==> src/rtl/mult_pkg.sv <==
// rtl/mult_pkg.sv - shared state type and width helper for the sequential Booth multiplier
package mult_pkg;

    typedef enum logic [1:0] {
        IDLE = 2'd0,
        BUSY = 2'd1,
        DONE = 2'd2
    } state_t;

    // One guard bit above the operand width lets unsigned operands ride through signed Booth recoding.
    function automatic int calc_w1(input int width);
        return width + 1;
    endfunction

endpackage

==> src/rtl/booth_datapath.sv <==
// rtl/booth_datapath.sv - A/Q/Qprev/M registers with one radix-2 Booth add/sub/shift per step
module booth_datapath #(
    parameter int WIDTH = 8
) (
    input  logic                 clk,
    input  logic                 reset,
    input  logic                 i_load,
    input  logic                 i_clear,
    input  logic                 i_step,
    input  logic                 i_signed_mode,
    input  logic [WIDTH-1:0]     i_multiplicand,
    input  logic [WIDTH-1:0]     i_multiplier,
    output logic [2*WIDTH-1:0]   o_product
);
    import mult_pkg::*;

    localparam int W1 = calc_w1(WIDTH);

    logic [W1-1:0] r_a;
    logic [W1-1:0] r_q;
    logic [W1-1:0] r_m;
    logic          r_qprev;

    logic [W1-1:0] w_m_ext;
    logic [W1-1:0] w_q_ext;
    logic [W1-1:0] w_sum;

    // Operand extension and the Booth add/subtract decision, all modulo 2^W1.
    always_comb begin
        w_m_ext = {i_signed_mode & i_multiplicand[WIDTH-1], i_multiplicand};
        w_q_ext = {i_signed_mode & i_multiplier[WIDTH-1], i_multiplier};
        w_sum   = r_a;
        case ({r_q[0], r_qprev})
            2'b01:   w_sum = r_a + r_m;
            2'b10:   w_sum = r_a - r_m;
            default: w_sum = r_a;
        endcase
    end

    // Register file: clear wins over load, load wins over step; arithmetic shift keeps the sum's MSB.
    always_ff @(posedge clk or posedge reset) begin
        if (reset) begin
            r_a     <= '0;
            r_q     <= '0;
            r_m     <= '0;
            r_qprev <= 1'b0;
        end else if (i_clear) begin
            r_a     <= '0;
            r_q     <= '0;
            r_m     <= '0;
            r_qprev <= 1'b0;
        end else if (i_load) begin
            r_a     <= '0;
            r_q     <= w_q_ext;
            r_m     <= w_m_ext;
            r_qprev <= 1'b0;
        end else if (i_step) begin
            r_a     <= {w_sum[W1-1], w_sum[W1-1:1]};
            r_q     <= {w_sum[0], r_q[W1-1:1]};
            r_qprev <= r_q[0];
        end
    end

    // Low 2*WIDTH bits of the 2*W1-bit {A,Q} result.
    assign o_product = {r_a[WIDTH-2:0], r_q};

endmodule

==> src/rtl/booth_mult_seq.sv <==
// rtl/booth_mult_seq.sv - sequential radix-2 Booth multiplier with valid/ready handshakes and flush
module booth_mult_seq #(
    parameter int WIDTH = 8
) (
    input  logic                 clk,
    input  logic                 reset,
    input  logic                 flush,
    input  logic                 in_valid,
    output logic                 in_ready,
    input  logic [WIDTH-1:0]     multiplicand,
    input  logic [WIDTH-1:0]     multiplier,
    input  logic                 signed_mode,
    output logic                 out_valid,
    input  logic                 out_ready,
    output logic [2*WIDTH-1:0]   product
);
    import mult_pkg::*;

    localparam int W1 = calc_w1(WIDTH);
    localparam int CW = $clog2(W1 + 1);

    if ((WIDTH < 2) || (WIDTH > 32)) begin : g_bad_width
        $error("booth_mult_seq: WIDTH must be in 2..32");
    end

    state_t          r_state;
    state_t          w_next;
    logic [CW-1:0]   r_cnt;
    logic            w_load;
    logic            w_clear;
    logic            w_step;
    logic [2*WIDTH-1:0] w_product;

    // State register.
    always_ff @(posedge clk or posedge reset) begin
        if (reset) begin
            r_state <= IDLE;
        end else begin
            r_state <= w_next;
        end
    end

    // Next state and datapath strobes; flush overrides both handshakes.
    always_comb begin
        w_next  = r_state;
        w_load  = 1'b0;
        w_clear = 1'b0;
        w_step  = 1'b0;
        if (flush) begin
            w_next  = IDLE;
            w_clear = 1'b1;
        end else begin
            case (r_state)
                IDLE: begin
                    if (in_valid) begin
                        w_load = 1'b1;
                        w_next = BUSY;
                    end
                end
                BUSY: begin
                    w_step = 1'b1;
                    if (r_cnt == CW'(W1 - 1)) begin
                        w_next = DONE;
                    end
                end
                DONE: begin
                    if (out_ready) begin
                        w_next = IDLE;
                    end
                end
                default: begin
                    w_next  = IDLE;
                    w_clear = 1'b1;
                end
            endcase
        end
    end

    // Iteration counter, saturating at W1.
    always_ff @(posedge clk or posedge reset) begin
        if (reset) begin
            r_cnt <= '0;
        end else if (w_clear || w_load) begin
            r_cnt <= '0;
        end else if (w_step && (r_cnt != CW'(W1))) begin
            r_cnt <= r_cnt + 1'b1;
        end
    end

    booth_datapath #(
        .WIDTH (WIDTH)
    ) u_datapath (
        .clk            (clk),
        .reset          (reset),
        .i_load         (w_load),
        .i_clear        (w_clear),
        .i_step         (w_step),
        .i_signed_mode  (signed_mode),
        .i_multiplicand (multiplicand),
        .i_multiplier   (multiplier),
        .o_product      (w_product)
    );

    assign in_ready  = (r_state == IDLE);
    assign out_valid = (r_state == DONE);
    assign product   = out_valid ? w_product : '0;

endmodule

==> config.mk <==
export PLATFORM = ihp-sg13g2
export DESIGN_NAME = booth_mult_seq
export DESIGN_NICKNAME = d
export VERILOG_FILES = /design/src/rtl/mult_pkg.sv /design/src/rtl/booth_datapath.sv /design/src/rtl/booth_mult_seq.sv
export SDC_FILE = /design/constraint.sdc
export NUM_CORES = 1
export LEC_CHECK = 0
export BUFFER_PORTS_ARGS = -buffer_cell sg13g2_buf_2
export CAP_MARGIN = 10
export CORE_MARGIN = 20
export CORE_UTILIZATION = 50
export CTS_CLUSTER_SIZE = 8
export DETAILED_ROUTE_END_ITERATION = 12
export GPL_TIMING_DRIVEN = 0
export MAX_ROUTING_LAYER = Metal4
export PLACE_DENSITY = 0.81
export SLEW_MARGIN = 20
export SYNTH_ARGS = -nofsm -noshare
export SYNTH_HDL_FRONTEND = slang
export SYNTH_SLANG_ARGS = --single-unit
==> constraint.sdc <==
create_clock -name clk -period 4.15 [get_ports clk]
set_clock_uncertainty 0.2 [all_clocks]
set_input_delay 0.83 -clock clk [delete_from_list [all_inputs] [get_ports clk]]
set_output_delay 0.83 -clock clk [all_outputs]
set_load 0.02 [all_outputs]
After elaboration in Yosys (flattened, before gate mapping)
Index checks and enable logic that the tools add are counted.
Widths: inputs -> output; s select.

cells by class
  add/subtract/negate cells = 3
  bitwise operators = 2
  mux-type cells = 27
  equality and inequality tests = 9
  reduce and logical (&&, ||, !) cells = 8

operators by type and width
  operator             count
  $mux 9               8
  $pmux 9 s2           1
  $mux 16              1
  $mux 1               10
  $add 9x9->9          1
  $sub 9x9->9          1
  $mux 2               4
  $mux 4               2
  $ne 3x3->1 const B   2
  $pmux 2 s3           1
  $add 4x1->4 const B  1
  $eq 2x1->1 const B   2
  $eq 2x2->1 const B   2
  $eq 4x4->1 const B   1
  $ne 4x4->1 const B   1
  $reduce_bool 2->1    2
  $ne 3x2->1 const B   1
  $reduce_and 3->1     1
  $reduce_bool 3->1    1
  $reduce_or 3->1      1
  $and 1x1->1          2
  $logic_not 2->1      1
  $logic_and 1x1->1    1
  $logic_or 1x1->1     1

storage, ports and cells
  bits of input ports = 22
  output and inout bits = 18
  register bits = 34
  logic and storage cells = 55

Longest topological paths before layout
Gate-level depths: netlist of run 1.

  depth after elaboration = 6
  depth in mapped cells = 12

Cells and area by module
From an unflattened synthesis of run 1, not the netlist that was laid out.

second synthesis, totals
  cells, all modules = 314
  area total of the unflattened synthesis = 4203.9 µm²

by module, submodules not included
  module          instances  cells an instance  area an instance (µm²)
  booth_datapath  1          260                3456.3
  booth_mult_seq  1          54                 747.5

Least setup slack after synthesis of run 1
OpenSTA, ideal clock, no wires.

  kind = reg-to-reg
  start = reg u_datapath.r_q[0]
  end = reg u_datapath.r_a[6]
  period minus slack after synthesis = 2.027 ns
  stages on the path, launching flop included = 12
  path buffers = 1
  setup time = 0.118 ns
  path slack = 2.123 ns
  arrival time = 1.709 ns
  cell sequence = dfrbpq_1 > nor2b_2 > o21ai_1 > and2_2 > a221oi_1 > a21o_2 > and4_1 > buf_4 > o21ai_1 > a221oi_1 > or4_1 > and3_1

on the way
  cells in the longest elaborated chain, start to end = 5
  elaborated cells between the ends (all ways) = 6
  classes of those cells = eq/ne (2); mux (4)

ends and longest elaborated chain
  item                                      line                  RTL
  start, declared                           booth_datapath.sv:20  logic [W1-1:0] r_q;
  start signal, assigned                    booth_datapath.sv:54  r_q <= w_q_ext;
  start signal, assigned                    booth_datapath.sv:59  r_q <= {w_sum[0], r_q[W1-1:1]};
  $eq 2x2->1 or $eq 2x1->1 (tied branches)  booth_datapath.sv:33  case ({r_q[0], r_qprev})
  $pmux 9 s2 *                              booth_datapath.sv:33
  $mux 9 *                                  booth_datapath.sv:57  end else if (i_step) begin
  $mux 9 *                                  booth_datapath.sv:52  end else if (i_load) begin
  $mux 9 *                                  booth_datapath.sv:47  end else if (i_clear) begin
  end signal, assigned                      booth_datapath.sv:58  r_a <= {w_sum[W1-1], w_sum[W1-1:1]};
  end, declared                             booth_datapath.sv:19  logic [W1-1:0] r_a;

Mark *: on every way between the ends. The rest lies on a longest branch, timed or not. The select of a mux whose other input is x is not followed.
A chain may end at the register's enable or synchronous reset.

Final worst setup path of run 1
Ends and elaborated chain as after synthesis.

==> results of run 1 <==
[cells in the mapped netlist, types with 2 or more instances]
| library cell | number |
|---|---|
| o21ai_1 | 19 |
| a21o_1 | 4 |
| and2_1 | 23 |
| nor2_1 | 36 |
| a21oi_1 | 39 |
| buf_1 | 10 |
| or3_1 | 2 |
| nand2_1 | 51 |
| xnor2_1 | 9 |
| or2_1 | 2 |
| and3_1 | 4 |
| nand3_1 | 10 |
| nand3b_1 | 3 |
| and4_1 | 4 |
| buf_4 | 2 |
| nor2b_1 | 5 |
| inv_1 | 9 |
| nor3_1 | 9 |
| nand4_1 | 4 |
| nand2b_1 | 6 |
| xor2_1 | 7 |
| buf_8 | 4 |
| or4_1 | 2 |
| dfrbpq_1 | 33 |
| a221oi_1 | 4 |
| nor4_1 | 3 |
| a22oi_1 | 4 |
[power groups by stage]
| stage | clock network (mW) | logic, mW | registers (mW) |
|---|---|---|---|
| 2_1_floorplan | 0 | 0.108 | 0.458 |
| 3_3_place_gp | 0 | 0.132 | 0.461 |
| 3_5_place_dp | 0 | 0.142 | 0.461 |
| 4_1_cts | 0.171 | 0.142 | 0.456 |
| 5_1_grt | 0.184 | 0.159 | 0.457 |
| 6_report | 0.166 | 0.143 | 0.457 |
[registers in the layout (all words and copies together), names as in the netlist]
signal / flops
u_datapath.r_a: 8
u_datapath.r_qprev: 1
u_datapath.r_m: 9
r_cnt: 4
u_datapath.r_q: 9
r_state: 2
[worst max path at each step]
stage	end	slack, ns	cells past startpoint	from
global route	u_datapath.r_a[6]	1.58	13	u_datapath.r_q[0]
global placement	u_datapath.r_m[8]	1.89	5	flush
CTS	u_datapath.r_a[6]	1.73	13	u_datapath.r_qprev
detailed placement	u_datapath.r_a[6]	1.75	13	u_datapath.r_q[0]
floorplan	u_datapath.r_a[6]	2.12	11	u_datapath.r_q[0]
finish	u_datapath.r_a[6]	1.70	13	u_datapath.r_q[0]
[worst max-delay path, cell delays in order, from the launching register on]
cell and delay (ns):
dfrbpq_1 0.26, nand2b_2 0.10, buf_4 0.10, buf_1 0.15
a21oi_1 0.11, a221oi_1 0.09, a221oi_1 0.36, a21o_2 0.17
and4_1 0.16, buf_4 0.11, o21ai_1 0.09, a221oi_1 0.22
or4_1 0.13, and3_1 0.10
[cell type report]
cell class | instances | area (sq um) | share of cell area (%)
inverters | 10 | 56.25 | 1.126
multi-input cells | 258 | 2435 | 48.75
clock inverters | 7 | 38.10 | 0.7628
plain buffers | 17 | 205.0 | 4.105
repair buffers | 61 | 513.5 | 10.28
clock buffers | 9 | 130.6 | 2.615
flip-flops and latches | 33 | 1617 | 32.36
[routing by layer]
layer | global-route usage (%) | share of wire, % | up-vias
Metal2 | 18.14 | 53 | 1024
Metal5 | - | 0 | -
Metal1 | - | - | 1262
Metal3 | 11.05 | 45 | 39
Metal4 | 0 | 2.3 | 0
[per-stage QoR]
stage | cells | power (mW) | utilization, %
final | 395 | 0.7658 | 62.02
after global routing | 395 | 0.8001 | 62.02
after CTS | 395 | 0.7693 | 62.02
after detailed placement | 379 | 0.6031 | 59.92
after global placement | 357 | 0.5931 | 57.94
after floorplan | 318 | 0.5665 | -
[kinds of logic (layout without fill, tap and decap cells)]
family / after synthesis / in the layout / share of synthesized area, %
DFF: 33 / 33 / 37.49
buffers and inverters: 27 / 104 / 6.058
and+or+nand+nor: 170 / 170 / 34.67
AOI/OAI and AO/OA: 72 / 72 / 16.40
xor gates and xnor gates: 16 / 16 / 5.385
==> out/results.ini, run 1 <==
[status]
status = finished, final reports clean

[clock_network]
worst_setup_hold_path_clk_slew_ns = 0.04
cts_inserted_buffers = 9
cts.sinks = 33
root_buffer = buf_4
clk_latency_ns = 0.23
cts_tree = done
cts_hold_buf = 0
clk_path_buf_depth = 2
cts.htree.levels = 3
ctsResizeCount = 0
cts_setup_buffers = 0

[critical_path]
r2r_cells = 13
worstPathArrival_ns = 2.37
reg2reg_to = u_datapath.r_a[6]
startpoint_type = flop
required_ns = 4.07
critical_path_class = flop to flop
endpoint_kind = flop
r2r_slack_ns = 1.70
reg2reg_from = u_datapath.r_q[0]
critPathMaxFanout = 8

[timing]
fin_setup_tns_ns = 0
max_slew.worst_pin.slew_ns = 0.6328
drv_fanout = 0
setup_viol = 0
final.setup.worst_slack_ns = 1.697
period_minus_slack_ns = 2.453
fmax_mhz = 407.6
holdWs_ns = 0.1139
rsz0062_at_grt = false
period_share_pct = 59.12
drv_slew = 0
hold_violations = 0
slew_headroom_pct = 74.76

[yosys]
netlist_area_sq_um = 4313
synth_top_area_share_pct = 37.49
synth.yosys.seq_area_share_pct = 37.49
synthTopCellsByArea = dfrbpq_1, nand2_1, a21oi_1
synth_top_cell_by_area = dfrbpq_1
ys_ff_latch = 33
syn_nets = 340
synthCells = 318
syn_area_per_cell_sq_um = 13.56
ys_warn_count = 1
ys.flop_type = dfrbpq_1
ys_types = 37

[routing]
ant_nets = 0
wl_metal4_microns = 202
vias_per_cell = 5.886
dr.pass1.iters = 4
wl_per_cell_microns = 21.84
wl_metal3_microns = 3878
wl_metal2_microns = 4545
drc_errors = 0
drt-total-wl_microns = 8626
drt_iter0_drc = 163
vias = 2325

[pwr]
ir_drop_mv = 1.686
powerDensity_nw_per_um2 = 153.3
p_leak_nw = 211.8
p_seq_share_pct = 59.6
pwr-share-clk_pct = 21.7
switchingPower_mw = 0.1727
internal_power_mw = 0.5929
combPwrFrac_pct = 18.7
swShare_pct = 22.55

[floorplanning]
ioPinCount = 40
die_w_microns = 132.9
rows = 23
start_util_pct = 53.55
core_area_sq_um = 8054
dieArea_sq_um = 17660
num_tap_cells = 0
fp.dieH_microns = 132.9

[worst_hold_path]
hp-class = flop to flop
hold_path.startpoint = u_datapath.r_m[6]
worstHoldPathCells = 2
hold_path_end = u_datapath.r_m[6]

[grt]
grt_max_degree = 9
grt_overflow = 0
grt_pass1_wl_microns = 14030
antenna_found_initial = 0
first_global_vias = 2307
grt.total_usage_pct = 9.861

[cells_and_area]
layout_commonest_cell = nand2_1
fill_cells = 451
nets = 412
drive_above_1_share_pct = 16.20
stdcell_area_sq_um = 4995
diodes = 0
synthToLayoutAreaGrowth_pct = 15.82
layout_common_cells = nand2_1, buf_2, a21oi_1, nor2_1, dfrbpq_1

[placed_design]
gp_congestion = 0.6384
dpl_cell_area_sq_um = 4826
portBuffers = 39
dp_hpwl_microns = 6893
place_ws_ns = 1.747

[flow_run]
max_cap_viol_count = 0

No activity file was read; power rests on OpenSTA's default activity.
==> inputs of run 2 (changes only) <==
--- a/config.mk
+++ b/config.mk
@@ -13,7 +13,7 @@
 export DETAILED_ROUTE_END_ITERATION = 12
 export GPL_TIMING_DRIVEN = 0
 export MAX_ROUTING_LAYER = Metal4
-export PLACE_DENSITY = 0.81
+export PLACE_DENSITY = 0.84
 export SLEW_MARGIN = 20
 export SYNTH_ARGS = -nofsm -noshare
 export SYNTH_HDL_FRONTEND = slang
==> constraint.sdc (replaced) <==
create_clock -name clk -period 2.1 [get_ports clk]
set_clock_uncertainty 0.2 [all_clocks]
set_input_delay 0.42 -clock clk [delete_from_list [all_inputs] [get_ports clk]]
set_output_delay 0.42 -clock clk [all_outputs]
set_load 0.02 [all_outputs]
==> out/results.ini, run 2 (same netlist as run 1, synthesis figures left out) <==
[critical_path]
critPathSlowestCell = and4_2
startpoint_type = flop
required_ns = 2.02  ; -2.05 ns
critPathMaxFanout = 5  ; -3
critical_path_class = flop to flop
endpoint_kind = flop
slowest_delay_ns = 0.25  ; -0.11 ns
worstPathCellList = buf_8 -> or4_1 -> o21ai_1 -> xor2_1 -> buf_1 -> a22oi_1 -> and4_2 -> o21ai_1 -> a221oi_1 -> buf_1 -> o21ai_1 -> and3_1
cp_top_family = compound AO/OA/AOI/OAI gates
crit_path_frequent_cell = o21ai_1
cp.buffers_inverters = 3  ; unchanged
worstPathArrival_ns = 1.97  ; -0.40 ns

[grt]
grt_max_degree = 9  ; unchanged
grt_pass1_wl_microns = 14090  ; +0.41%
antenna_found_initial = 0  ; unchanged
grt_overflow = 0  ; unchanged
first_global_vias = 2393  ; +3.7%
grt.total_usage_pct = 9.789  ; -0.072 points

[routing]
wl_metal4_microns = 351  ; +74%
drt-total-wl_microns = 9031  ; +4.7%
drc_errors = 0  ; unchanged
drt_iter0_drc = 124  ; -24%
wl_metal2_microns = 4732  ; +4.1%
wl_per_cell_microns = 21.55  ; -1.3%
vias = 2456  ; +5.6%
dr.pass1.iters = 4  ; unchanged
vias_per_cell = 5.862  ; -0.42%
wl_metal3_microns = 3947  ; +1.8%
ant_nets = 0  ; unchanged

[pwr]
powerDensity_nw_per_um2 = 294.8  ; +92%
p_leak_nw = 203.9  ; -3.8%
ir_drop_mv = 3.608  ; +110%

[timing]
rsz0062_at_grt = true
max_slew.worst_pin.slew_ns = 0.6127  ; -0.02002 ns
holdWs_ns = 0.1021  ; -0.01176 ns
fin_setup_tns_ns = 0  ; unchanged
period_minus_slack_ns = 2.056  ; -0.3976 ns
drv_slew = 0  ; unchanged
fmax_mhz = 486.4  ; +19%
period_share_pct = 97.90  ; +39 points
hold_violations = 0  ; unchanged
slew_headroom_pct = 75.56  ; +0.80 points
drv_fanout = 0  ; unchanged
setup_viol = 0  ; unchanged

[clock_network]
cts.sinks = 33  ; unchanged
clk_latency_ns = 0.23  ; about the same
cts_inserted_buffers = 9  ; unchanged
cts.htree.levels = 3  ; unchanged
clk_path_buf_depth = 2  ; unchanged
cts_hold_buf = 0  ; unchanged
cts_tree = done
root_buffer = buf_4
worst_setup_hold_path_clk_slew_ns = 0.04  ; about the same

[floorplanning]
die_w_microns = 132.9  ; unchanged
dieArea_sq_um = 17660  ; unchanged
start_util_pct = 53.55  ; unchanged
fp.dieH_microns = 132.9  ; unchanged
ioPinCount = 40  ; unchanged
num_tap_cells = 0  ; unchanged
rows = 23  ; unchanged
core_area_sq_um = 8054  ; unchanged

[placed_design]
gp_congestion = 0.6284  ; -1.6%
portBuffers = 39  ; unchanged
dp_hpwl_microns = 6810  ; -1.2%
dp_cells = 379  ; unchanged

[cells_and_area]
layout_common_cells = buf_1, nand2_1, buf_2, a21oi_1, nor2_1
fill_cells = 429  ; -4.9%
finalNonFillerCells = 419  ; +6.1%
drive_above_1_share_pct = 19.09  ; +2.9 points
reg_top3 = u_datapath.r_m (9), u_datapath.r_q (9), u_datapath.r_a (8)
multi_input_area_sq_um = 2464  ; +1.2%
nets = 436  ; +5.8%
synthToLayoutAreaGrowth_pct = 21.46
diodes = 0  ; unchanged
seq_area_sq_um = 1624  ; +0.45%

[status]
status = finished, final reports clean

[flow_run]
max_cap_viol_count = 0  ; unchanged

[worst_hold_path]
hp-class = flop to flop

## run 2: changes by cell type in the layout (fill, tap and decap cells not counted), moves of 2 or more
cell      before  now
buf_2         40   46
dfrbpq_1      33   29
nor3_2         1    3
nor3_1         9    7
dfrbpq_2       0    4
buf_1         32   50
## run 2: stage by stage
step / worst slack (ns) / cell area (sq um) / utilization (%) / total power [mW]
CTS: -0.005264 / 5169 / 64.18 / 1.540
global placement: -0.1554 / 4667 / 57.94 / 1.172
finish: 0.04419 / 5238 / 65.04 / 1.544
detailed placement: -0.3019 / 4826 / 59.92 / 1.191
floorplan: 0.07264 / 4313 / - / 1.119
global route: -0.09894 / 5238 / 65.04 / 1.612
## run 2: worst paths after layout
kind                       depth (start not counted)           endpoint  slack (ns)              start
min                                                2  u_datapath.r_m[8]        0.10  u_datapath.r_m[8]
max in group asynchronous                          4           r_cnt[2]        0.93              reset
max                                               12  u_datapath.r_a[6]        0.04  u_datapath.r_m[0]
min reg2reg                                        2  u_datapath.r_m[8]        0.10  u_datapath.r_m[8]
min in group asynchronous                          3  u_datapath.r_q[8]        0.34              reset
max reg2reg                                       12  u_datapath.r_a[6]        0.04  u_datapath.r_m[0]
## run 2: tightest hold or removal path: stages (launching register included)
cell and delay (ns):
dfrbpq_1 0.19, nand2_1 0.04, a21oi_1 0.05
## run 2: cell type report
cell class	instances	area share (%)
clock buffers	9	2.494
flip-flops and latches	33	31.00
plain buffers	14	2.736
repair buffers	88	14.93
multi-input cells	258	47.04
clock inverters	7	0.7274
inverters	10	1.074
## run 2: repair_timing
item | CTS | global route
gates resized for setup | 11 | 12
pin swaps | 19 | 11
hold endpoints to repair | 0 | 0
setup buffers | 20 | 7
setup endpoints to repair | 4 | 11
## run 2: layer usage
layer | vias up | part of all wire [%] | global-route usage (%)
Metal1 | 1312 | - | -
Metal2 | 1077 | 52 | 18.06
Metal3 | 67 | 44 | 10.79
Metal4 | 0 | 3.9 | 0.1875
Metal5 | - | 0 | -
## run 2: power by group
part           switching (mW)  internal, mW
clock                   0.155         0.167
combinational           0.176         0.143
sequential             0.0185         0.885
total                   0.349          1.19
==> inputs of run 3 (changes only) <==
--- a/config.mk
+++ b/config.mk
@@ -8,12 +8,12 @@
 export BUFFER_PORTS_ARGS = -buffer_cell sg13g2_buf_2
 export CAP_MARGIN = 10
 export CORE_MARGIN = 20
-export CORE_UTILIZATION = 50
+export CORE_UTILIZATION = 49
 export CTS_CLUSTER_SIZE = 8
 export DETAILED_ROUTE_END_ITERATION = 12
 export GPL_TIMING_DRIVEN = 0
 export MAX_ROUTING_LAYER = Metal4
-export PLACE_DENSITY = 0.84
+export PLACE_DENSITY = 0.8
 export SLEW_MARGIN = 20
 export SYNTH_ARGS = -nofsm -noshare
 export SYNTH_HDL_FRONTEND = slang
==> constraint.sdc (replaced) <==
create_clock -name clk -period 1.92 [get_ports clk]
set_clock_uncertainty 0.2 [all_clocks]
set_input_delay 0.384 -clock clk [delete_from_list [all_inputs] [get_ports clk]]
set_output_delay 0.384 -clock clk [all_outputs]
set_load 0.02 [all_outputs]
==> out/results.ini, run 3 (same netlist as run 1, synthesis figures left out) <==
[pwr]
p_leak_nw = 223.4  ; +9.6%
ir_drop_mv = 4.006  ; +11%
finalPower_mw = 1.725  ; +12%
powerDensity_nw_per_um2 = 324.2  ; +10%

[timing]
drv_fanout = 0  ; unchanged
max_slew.worst_pin.slew_ns = 0.6519  ; +0.03915 ns
period_minus_slack_ns = 2.200  ; +0.1439 ns
slew_headroom_pct = 74.00  ; -1.6 points
final.setup.worst_slack_ns = -0.2797  ; -0.3239 ns
rsz0062_at_grt = true
fmax_mhz = 454.6  ; -6.5%
setup_viol = 4  ; +4
hold_violations = 0  ; unchanged
drv_slew = 0  ; unchanged
period_share_pct = 114.6  ; +17 points
holdWs_ns = 0.08784  ; -0.01430 ns

[grt]
antenna_found_initial = 0  ; unchanged
grt_overflow = 0  ; unchanged
grt.total_usage_pct = 10.54  ; +0.76 points
first_global_vias = 2402  ; +0.38%
grt_pass1_wl_microns = 15060  ; +6.9%
grt_max_degree = 9  ; unchanged

[cells_and_area]
nets = 444  ; +1.8%
layout_common_cells = buf_1, buf_2, nand2_1, a21oi_1, nor2_1
fill_cells = 467  ; +8.9%
stdcell_area_sq_um = 5320  ; +1.6%
drive_above_1_share_pct = 20.84  ; +1.8 points
layout_commonest_cell = buf_1
diodes = 0  ; unchanged
reg_top3 = u_datapath.r_m (9), u_datapath.r_q (9), u_datapath.r_a (8)
synthToLayoutAreaGrowth_pct = 23.35
multi_input_area_sq_um = 2488  ; +0.96%
seq_area_sq_um = 1624  ; unchanged

[floorplanning]
ioPinCount = 40  ; unchanged
core_area_sq_um = 8491  ; +5.4%
die_w_microns = 133.8  ; +0.71%
dieArea_sq_um = 17910  ; +1.4%
num_tap_cells = 0  ; unchanged
rows = 24  ; +4.3%
fp.dieH_microns = 133.8  ; +0.71%
start_util_pct = 50.79  ; -2.8 points

[routing]
vias = 2560  ; +4.2%
drt-total-wl_microns = 9856  ; +9.1%
vias_per_cell = 5.995  ; +2.3%
dr.pass1.iters = 4  ; unchanged
ant_nets = 0  ; unchanged
drc_errors = 0  ; unchanged
wl_per_cell_microns = 23.08  ; +7.1%
drt_iter0_drc = 140  ; +13%

[status]
violations = negative setup slack
status = finished with violations

[worst_hold_path]
hp-class = input port to flop

[clock_network]
root_buffer = buf_4
cts_inserted_buffers = 9  ; unchanged
clk_latency_ns = 0.23  ; about the same
worst_setup_hold_path_clk_slew_ns = 0.04  ; about the same
clk_path_buf_depth = 2  ; unchanged
cts.htree.levels = 3  ; unchanged
cts_tree = done
cts.sinks = 33  ; unchanged

[placed_design]
dp_hpwl_microns = 7182  ; +5.5%
place_ws_ns = -0.4640  ; -0.1621 ns
portBuffers = 39  ; unchanged
dpl_cell_area_sq_um = 4841  ; +0.30%
gp_congestion = 0.6587  ; +4.8%

[critical_path]
worstPathArrival_ns = 2.11  ; +0.14 ns
startpoint_type = flop
required_ns = 1.83  ; -0.19 ns
critical_path_class = flop to flop
critPathMaxFanout = 6  ; +1
endpoint_kind = flop

[flow_run]
max_cap_viol_count = 0  ; unchanged

[run 3: cell count changes in the layout (fill, tap and decap cells not counted), sizes merged]
cell	previous run	this run
buf	111	119
[run 3: power breakdown]
group	switching, mW	internal (mW)
clock	0.178	0.182
combinational	0.207	0.169
sequential	0.0199	0.968
[run 3: per-layer routing]
| metal | vias to the layer above | part of all wire (%) | routed length [microns] | GRT usage (%) |
|---|---|---|---|---|
| Metal1 | 1326 | - | - | - |
| Metal2 | 1150 | 52 | 5150 | 20.28 |
| Metal3 | 84 | 43 | 4251 | 11.14 |
| Metal4 | 0 | 4.6 | 454 | 0 |
| Metal5 | - | 0 | 0 | - |
[run 3: cell type report]
| class | instances | share of cell area (%) |
|---|---|---|
| multi-input combinational | 258 | 46.76 |
| sequential | 33 | 30.53 |
| timing repair buffer | 96 | 15.59 |
| buffer | 14 | 2.899 |
| clock buffer | 9 | 2.456 |
| inverter | 10 | 1.057 |
| clock inverter | 7 | 0.7162 |
[run 3: timing repair]
item / CTS / global route
resized for setup: 19 / 10
endpoints found under the setup margin: 13 / 13
setup buffers: 25 / 10
hold buffers: 0 / 0
pin swaps: 22 / 21
[run 3: critical path: stages (launching register included)]
cell	delay, ns
dfrbpq_2	0.20
buf_8	0.08
or4_1	0.24
buf_2	0.10
nand2_2	0.04
xor2_1	0.11
buf_1	0.10
nand3_1	0.04
a21o_1	0.11
and4_2	0.20
buf_1	0.09
nand2_2	0.06
a221oi_1	0.22
or4_1	0.17
and3_1	0.12
[run 3: per-stage QoR]
| step | instances | TNS (ns) | utilization, % |
|---|---|---|---|
| 2_1_floorplan | 318 | -0.1263 | - |
| 3_5_place_dp | 379 | -1.451 | 57.01 |
| 5_1_grt | 427 | -1.241 | 62.65 |
| 4_1_cts | 417 | -0.4617 | 61.37 |
| 3_3_place_gp | 357 | -0.6349 | 55.13 |
| 6_report | 427 | -0.7497 | 62.65 |
[run 3: path summary, 6_finish.rpt]
kind / start / to / slack [ns] / depth (start not counted)
hold reg to reg: u_datapath.r_m[6] / u_datapath.r_m[6] / 0.10 / 2
setup reg to reg: u_datapath.r_m[0] / u_datapath.r_a[6] / -0.28 / 14
max in group asynchronous: reset / u_datapath.r_q[7] / 0.76 / 4
min in group asynchronous: reset / u_datapath.r_a[7] / 0.39 / 3
hold / removal: flush / r_state[1] / 0.09 / 2
setup / recovery: u_datapath.r_m[0] / u_datapath.r_a[6] / -0.28 / 14
